===== src/rtl/exception_pkg.sv =====
// Shared definitions for the exception sequencer and the datapath muxes it steers.
package exception_pkg;

  typedef enum logic [1:0] {
    EXC_IDLE      = 2'd0,
    EXC_FETCH_VEC = 2'd1,
    EXC_LOAD_PC   = 2'd2,
    EXC_DONE      = 2'd3
  } exc_state_t;

  localparam logic [1:0] CAUSE_NONE    = 2'd0;
  localparam logic [1:0] CAUSE_ILLEGAL = 2'd1;
  localparam logic [1:0] CAUSE_OVF     = 2'd2;

  // Word addresses the datapath selects on src_exc=1/2.
  localparam logic [31:0] VEC_ADDR_ILLEGAL = 32'hFF;
  localparam logic [31:0] VEC_ADDR_OVF     = 32'hFE;

endpackage


===== src/rtl/exception_sequencer.sv =====
// Multicycle exception controller: saves EPC, fetches the handler vector word,
// loads it into the PC and restarts the control unit.
module exception_sequencer
  import exception_pkg::*;
#(
  parameter int MEM_LAT = 1,
  parameter int PC_W    = 64,
  parameter int VEC_W   = 8
) (
  input  logic            clk,
  input  logic            Reset,
  input  logic            exc_en,
  input  logic            ovf_evt,
  input  logic            illegal_evt,
  input  logic [PC_W-1:0] pc_in,
  input  logic [31:0]     imem_dout,
  output logic [1:0]      src_exc,
  output logic            uc_hold,
  output logic            pc_load,
  output logic [PC_W-1:0] pc_next,
  output logic            uc_restart,
  output logic [PC_W-1:0] epc,
  output logic [1:0]      cause,
  output logic            exc_lost,
  output logic [15:0]     exc_count
);

  localparam logic [1:0] IDLE      = 2'(EXC_IDLE);
  localparam logic [1:0] FETCH_VEC = 2'(EXC_FETCH_VEC);
  localparam logic [1:0] LOAD_PC   = 2'(EXC_LOAD_PC);
  localparam logic [1:0] DONE      = 2'(EXC_DONE);

  localparam logic [2:0] CNT_INIT = 3'(MEM_LAT - 1);

  logic [1:0] state;
  logic [2:0] waitCnt;
  logic       evtTaken;
  logic       unusedImemBits;

  assign evtTaken       = exc_en & (ovf_evt | illegal_evt);
  assign unusedImemBits = ^imem_dout[31:VEC_W];

  // NOTE: all state is updated with non-blocking assignments so every register
  // samples pre-edge values; the async reset clears even a sequence in flight.
  always_ff @(posedge clk or negedge Reset) begin
    if (!Reset) begin
      state     <= IDLE;
      pc_next   <= '0;
      epc       <= '0;
      cause     <= CAUSE_NONE;
      exc_lost  <= 1'b0;
      exc_count <= 16'd0;
    end else begin
      if (evtTaken && state != IDLE) exc_lost <= 1'b1;
      case (state)
        IDLE: begin
          if (evtTaken) begin
            epc       <= pc_in - PC_W'(4);
            cause     <= illegal_evt ? CAUSE_ILLEGAL : CAUSE_OVF;
            exc_count <= exc_count + 16'd1;
            state     <= FETCH_VEC;
          end
        end
        FETCH_VEC: begin
          if (waitCnt == 3'd0) begin
            pc_next <= PC_W'(imem_dout[VEC_W-1:0]);
            state   <= LOAD_PC;
          end
        end
        LOAD_PC: state <= DONE;
        default: state <= IDLE;
      endcase
    end
  end

  // Counts down the instruction-memory latency while the vector address is held.
  always_ff @(posedge clk or negedge Reset) begin
    if (!Reset) begin
      waitCnt <= 3'd0;
    end else if (state == IDLE && evtTaken) begin
      waitCnt <= CNT_INIT;
    end else if (state == FETCH_VEC && waitCnt != 3'd0) begin
      waitCnt <= waitCnt - 3'd1;
    end
  end

  assign src_exc    = (state == FETCH_VEC || state == LOAD_PC) ? cause : CAUSE_NONE;
  assign uc_hold    = (state != IDLE);
  assign pc_load    = (state == LOAD_PC);
  assign uc_restart = (state == DONE);

endmodule


===== config.mk =====
export PLATFORM = ihp-sg13g2
export DESIGN_NAME = exception_sequencer
export DESIGN_NICKNAME = d
export VERILOG_FILES = /design/src/rtl/exception_pkg.sv /design/src/rtl/exception_sequencer.sv
export SDC_FILE = /design/constraint.sdc
export NUM_CORES = 1
export LEC_CHECK = 0
export ABC_AREA = 1
export ABC_CLOCK_PERIOD_IN_PS = 2050
export BUFFER_PORTS_ARGS = -buffer_cell sg13g2_buf_2
export CAP_MARGIN = 20
export CORE_MARGIN = 22
export CORE_UTILIZATION = 44
export DETAILED_ROUTE_END_ITERATION = 8
export MAX_ROUTING_LAYER = Metal4
export PLACE_DENSITY = 0.78
export SYNTH_ARGS = -nofsm -noshare
export SYNTH_HDL_FRONTEND = slang
export SYNTH_SLANG_ARGS = --single-unit

===== constraint.sdc =====
create_clock -name clk -period 2.05 [get_ports clk]
set_input_delay 0.3075 -clock clk [delete_from_list [all_inputs] [get_ports clk]]
set_output_delay 0.3075 -clock clk [all_outputs]
set_load 0.01 [all_outputs]

==> summary.md, run 1 <==
| Metric | Value |
|---|---|
| Post-route ant nets | 0 |
| Port Buffers | 172 |
| Slew HR | between 80% and 90% |
| Violated checks | max-fanout violations |
| Ranking of synthesized cells by area | dfrbpq_1 (52%), buf_1 (5.8%), nor2_1 (5.7%) |
| Nets@finish | approximately 950 |
| Initial Util | between 40% and 50% |
| First-pass GRT wire length | 32650 µm |
| Clk slew on worst S/H paths | 30 ps |
| Vias in the first global route | about 4.8k |
| I/O Pins | 253 |
| Worst skew pair latency | 300 ps |
| R2R depth | 17 |
| Drt pass-1 iters | 4 |
| Crit path largest cell delay | 200 ps |
| Final slew viol count | 0 |
| DR vias/cell | 5.201 |
| Critical Path Source Type | input pin |
| Worst hold start | pc_in[62] |
| Period utilization | 90.67% |
| Worst Setup SP | pc_in[5] |
| Sink Count | 96 |
| Yosys top cell area share | between 50% and 60% |
| YS warnings | 1 |
| Commonest cells post-synth | dfrbpq_1 (96), inv_1 (75), buf_1 (72) |
| Fill cell count | 1048 |
| Most used cell, CP | nor3_2 |
| Post-route DRC | 0 |
| Root Driver | buf_8 |
| Dpl cell area | 0.01104 mm² |
| Max-cap violation count | 0 |
| Endpoint type of the worst setup path | flop |
| Fmax achieved | between 500 and 600 MHz |
| Die height | between 150 and 200 µm |
| Critical Path AT | just over 2000 ps |
| Pwr dens | slightly above 600 mW/mm² |
| Die ar. | about 0.035 mm² |
| Total CTS buffers | 17 |
| Die Wd | 187.3 µm |
| Gpl congestion | 0.7812 |
| Most frequent cell after synthesis | dfrbpq_1 |
| Synthesized instance count | between 500 and 600 |
| Crit Path Category | in2reg |
| Drt total wl | 21720 µm |
| Netlist cell types | 27 |
| CP max stage cell | nor3_2 |
| Max-fanout violation count | 1 |
| Row cnt | 37 |
| H-Tree Depth | 4 |
| Syn avg cell area | between 15 and 20 µm² |
| Core Area | 0.02001 mm² |
| Register area share after synthesis | 52.02% |
| WL per Instance | 25.80 µm |
| Fin area | 0.01182 mm² |
| Worst slew pin tran | 326.2 ps |
| Post-Syn Area | 0.009041 mm² |
| Seq cells post-synth | 96 |
| Crit-path cells | buf_2, inv_1, nand4_1, buf_2, nor3_2, nand4_1, nor3_2, nand4_1, buf_4, nor3_2, buf_8, nand2_2, nor3_2, buf_1, a21oi_1, a22oi_1 |
| Crit path time final | 1859 ps |
| CTS tree | done |
| Global route overflow | 0 |
| TAP cells | 0 |
| RR Startpoint | exc_count[1]$_DFFE_PN0P_ |
| Cell taking the most area after synthesis | dfrbpq_1 |
| Hold Vio Cnt, Final | 0 |
| DR iter-0 viols | 176 |
| Post-place setup slack | -149.1 ps |
| Leak pwr | just under 600 nW |
| Share of layout cells above drive strength 1 | 24.82% |
| Worst hold path depth | 3 |
| Clock buffer depth | 2 |
| Largest net degree at the start of global routing | 17 |
| Post-DP HPWL | ~18000 µm |
| Area grow syn2layout | 30.70% |
| Status | complete, but fails checks |
| Antenna cells | 0 |
| Flop2flop setup slack | 200 ps |
| Overall Global Routing Usage | between 10% and 20% |
| Worst Hold End | epc[62]$_DFFE_PN0P_ |
| Skew final | 6.455 ps |
| Synth Flop Type | dfrbpq_1 |
| Worst r2r dst | exc_count[15]$_DFFE_PN0P_ |
| Setup slack after layout | 191.3 ps |
| Crit-path max FO | 5 |
| Initial antenna violation count | 0 |
| Total number of vias | 4379 |
| Min-Delay Path Class | in2reg |
| Worst EP required | 2210 ps |
| Peak VDD IR | roughly 0.016 V |
| Final count of negative-setup-slack endpoints | 0 |
worst max-delay path by stage:
stage | slack (ps) | cells after the start | end
5_1_grt | -20 | 17 | exc_count[15]$_DFFE_PN0P_
3_3_place_gp | -100 | 18 | epc[63]$_DFFE_PN0P_
3_5_place_dp | -150 | 16 | epc[33]$_DFFE_PN0P_
4_1_cts | 80 | 17 | exc_count[15]$_DFFE_PN0P_
6_report | 190 | 16 | epc[57]$_DFFE_PN0P_
2_1_floorplan | 7 | 15 | epc[63]$_DFFE_PN0P_
cells by family (layout without fill, tap and decap cells):
| group | count (synthesis) | in the layout | share of synthesized area [%] |
|---|---|---|---|
| simple gates | 193 | 193 | 17.80 |
| buf+inv | 149 | 342 | 10.62 |
| compound gates | 115 | 115 | 12.62 |
| flops | 96 | 96 | 52.02 |
| xor+xnor | 29 | 29 | 4.656 |
| mux | 11 | 11 | 2.208 |
| other cells | 1 | 56 | 0.08028 |
state kept, by name (all words and copies together), names as in the netlist:
name / count
pc_next: 8
exc_lost: 1
epc: 64
waitCnt: 3
exc_count: 16
cause: 2
state: 2
through the flow:
stage	hold WS (ps)	power (mW)	cells	utilization, %	setup TNS [ps]
global route	179.6	7.589	842	59.07	-15.77
global placement	265.1	5.529	824	55.20	-2162
finish	195.6	7.239	842	59.07	0
detailed placement	274.5	5.579	824	55.20	-3343
floorplan	257.1	4.609	649	-	0
CTS	182.1	7.320	841	58.94	0
cell type report:
type / instances / area (µm²) / area share (%)
clock buffer: 17 / 749.3 / 6.341
inverter: 75 / 408.2 / 3.455
multi-input combinational: 348 / 3389 / 28.68
sequential: 96 / 4703 / 39.80
tie: 56 / 406.4 / 3.439
timing repair buffer: 250 / 2161 / 18.29
where the power goes:
group          switching [mW]  internal, mW  total [mW]
clock network           0.540          1.17        1.71
logic                   0.925         0.815        1.74
registers               0.250          3.54        3.79
what timing repair did:
item                       CTS  global route
setup buffers                0             1
setup endpoints to repair    0             4
hold buffers                 0             0
gates resized for setup      0             3
metal layers:
metal | global-route usage, % | vias up | routed length [µm]
Metal1 | - | 2385 | -
Metal2 | 19.72 | 1929 | 11040
Metal3 | 14.01 | 65 | 10260
Metal4 | 0 | 0 | 419
Metal5 | - | - | 0
placed cells by master, fill, tap and decap left out, types with 2 or more instances in the layout:
cell,instances
o21ai_1,28
inv_1,75
a21o_1,17
nor2b_1,7
nor3_2,8
nand3b_1,2
a21oi_1,50
nand2_1,56
xor2_1,9
buf_16,16
buf_1,73
nand4_1,4
tielo,56
nor3_1,9
mux2_1,11
nand3_1,9
buf_4,2
nor4_1,7
buf_8,2
nor2_1,71
nand2b_1,11
buf_2,174
xnor2_1,20
nor2_2,3
dfrbpq_1,96
a22oi_1,20
nand2_2,2
worst max-delay path: cells and delay by family:
family	cells	cell delay [ps]
compound gates	2	160
buf+inv	6	590
simple gates	8	960
(Power assumes the default switching activity.)
==> run 2: changes to the inputs <==
Settings changed: ABC_AREA 1 to unset.
==> run 2 against run 1 <==
  * Cell area down 2.4%
  * Global-route usage down 0.57 points
  * Fmax up 8.0%
  * Critical path type unchanged
  * Power is essentially flat
  * Wire length is 2.9% lower
  * Worst setup slack improved by 140 ps
  * Combinational power down 3%
  * The flow still finishes with violations (max-fanout violations)
  * Critical endpoint is now epc[36]$_DFFE_PN0P_
  * Largest power group unchanged
  * Synthesized area about the same
  * Die area about the same
  * Largest cell class unchanged
==> summary.md, run 2 <==
| Metric | Value |
|---|---|
| CTS tree | done |
| RSZ-0062 raised after global routing | false |
| Row cnt | 37 |
| Peak VDD IR | around 0.014 V |
| Violated checks | max-fanout violations |
| Gpl congestion | 0.7744 |
| Area grow syn2layout | 27.41% |
| Crit Path Category | in2reg |
| First-pass GRT wire length | about 31000 µm |
| Setup slack after layout | 329.4 ps |
| Antenna cells | 0 |
| Initial Util | 45.23% |
| Crit path time final | 1721 ps |
| Endpoint type of the worst setup path | flop |
| TAP cells | 0 |
| Clk slew on worst S/H paths | 30 ps |
| Total number of vias | 4103 |
| Dpl cell area | 0.01078 mm² |
| Global route overflow | 0 |
| Final count of negative-setup-slack endpoints | 0 |
| Worst skew pair latency | ~290 ps |
| Port Buffers | 172 |
| Die height | 187.4 µm |
| Number of flip-flops in the largest register | 64 |
| Post-DP HPWL | between 15000 and 20000 µm |
| Synthesized instance count | 532 |
| Nets@finish | 850 |
| Hold Vio Cnt, Final | 0 |
| Die Wd | 187.4 µm |
| DR vias/cell | 5.493 |
| Final slew viol count | 0 |
| Most flops, register | epc |
| Total power | a little over 7 mW |
| Share of layout cells above drive strength 1 | 28.25% |
| Most frequent cells in the layout | buf_2 (176), dfrbpq_1 (96), o21ai_1 (79) |
| Sink Count | 96 |
| Clock buffer depth | 2 |
| Post-place setup slack | 55.11 ps |
| YS warnings | 1 |
| Root Driver | buf_8 |
| Core Area | 0.02001 mm² |
| Final setup TNS | 0 ps |
| Initial antenna violation count | 0 |
| Post-Syn Area | 0.009048 mm² |
| Yosys top cell area share | 51.98% |
| Min-Delay Path Class | in2reg |
| Max-fanout violation count | 1 |
| Metal4 Track Usage GR | 0.07556% |
| H-Tree Depth | 4 |
| Drt pass-1 iters | 4 |
| Post-route DRC | 0 |
| Max-cap violation count | 0 |
| Vias in the first global route | 4314 |
| Cell taking the most area after synthesis | dfrbpq_1 |
| Fin area | between 0.01 and 0.015 mm² |
| Total CTS buffers | 17 |
| Post-route ant nets | 0 |
| Fin cells | 747 |
| Leak pwr | 611.7 nW |
| Crit-path max FO | 5 |
| Largest registers | epc: 64 flops, exc_count: 16 flops, pc_next: 8 flops |
| Leading cell type in the layout, fill and taps excluded | buf_2 |
| Critical Path Source Type | input pin |
| DR iter-0 viols | roughly 160 |
| Skew final | 4.188 ps |
| Overall Global Routing Usage | approximately 11% |
| Critical Path AT | ~1900 ps |
| Synth Flop Type | dfrbpq_1 |
| Setup Fix Bufs, Post-CTS | 0 |
| Die ar. | 0.03512 mm² |
| Final Util | 57.63% |
| Ranking of synthesized cells by area | dfrbpq_1 (52%), o21ai_1 (7.9%), xnor2_1 (7.4%) |
| I/O Pins | 253 |
| Worst EP required | approximately 2200 ps |
| Fill cell count | 1056 |
| Cts hold-fix bufs | 0 |
| Slew HR | 84.97% |
| Drt total wl | approximately 21000 µm |
| Hold Slack | 187.3 ps |
| Syn avg cell area | 17.01 µm² |
| Period utilization | 83.93% |
| Seq cells post-synth | 96 |
| Worst slew pin tran | 376.8 ps |
| Fmax achieved | 581.2 MHz |
| Pwr dens | 627.9 mW/mm² |
| Commonest cells post-synth | dfrbpq_1 (96), o21ai_1 (79), buf_1 (74) |
| Cells after DPL | 730 |
| Cts repair resizes | 0 |
| Global routing's busiest layer | Metal2 |
| Register area share after synthesis | 51.98% |
| Most frequent cell after synthesis | dfrbpq_1 |
| Largest net degree at the start of global routing | 17 |
| GR Util Metal3 | 13.13% |
| Metal2 Use GR | 18.91% |
| Status | complete, but fails checks |
| WL per Instance | 28.23 µm |
| Netlist cell types | 33 |
[run 2: changes by cell type after synthesis, moves of 10 or more]
| cell | delta |
|---|---|
| xnor2_1 | +26 |
| nor2_1 | -57 |
| a22oi_1 | -18 |
| a21oi_1 | -47 |
| o21ai_1 | +51 |
| a21o_1 | -15 |
| nand2_1 | +10 |
| inv_1 | -65 |
[run 2: layout make-up]
| class | count | area [µm²] | share of cell area, % |
|---|---|---|---|
| Timing Repair Buffer | 223 | 1945 | 16.87 |
| Inverter | 11 | 61.69 | 0.5351 |
| Multi-Input combinational cell | 344 | 3663 | 31.78 |
| Sequential cell | 96 | 4703 | 40.79 |
| Tie cell | 56 | 406.4 | 3.525 |
| Clock buffer | 17 | 749.3 | 6.500 |
[run 2: kinds of logic after synthesis]
logic type,count (synthesis),synth area share [%]
AND/OR/NAND/NOR,185,19.59
buffers and inverters,91,7.459
XOR/XNOR,62,9.946
flip-flops,96,51.98
multiplexers,11,2.206
other,1,0.08021
AO/OA/AOI/OAI,86,8.742
[run 2: critical path: stages]
cell,delay (ps)
buf_2,80
nor4_1,230
nand4_1,240
buf_1,130
nor4_2,330
nand2_1,190
nor3_1,170
xnor2_1,100
o21ai_1,110
[run 2: routing by layer]
metal	vias up	share of wire (%)	routed length (µm)
Metal3	45	47	9884
Metal1	2188	-	-
Metal5	-	0	0
Metal4	0	1.0	215
Metal2	1870	52	10990
[run 2: worst paths after layout]
check	start	end	slack (ps)	cells after the start
max	pc_in[7]	epc[36]$_DFFE_PN0P_	330	9
min	illegal_evt	cause[1]$_DFFE_PN0P_	190	2
max reg2reg	state[0]$_DFFE_PN0P_	exc_count[15]$_DFFE_PN0P_	470	8
min reg2reg	epc[57]$_DFFE_PN0P_	epc[57]$_DFFE_PN0P_	280	2
max in group asynchronous	Reset	epc[42]$_DFFE_PN0P_	1230	4
min in group asynchronous	Reset	exc_count[2]$_DFFE_PN0P_	230	1
[run 2: where the power goes]
part           internal [mW]  total (mW)  switching (mW)
combinational          0.772        1.69           0.921
sequential              3.56        3.83           0.271
clock                   1.17        1.72           0.549
total                   5.50        7.24            1.74
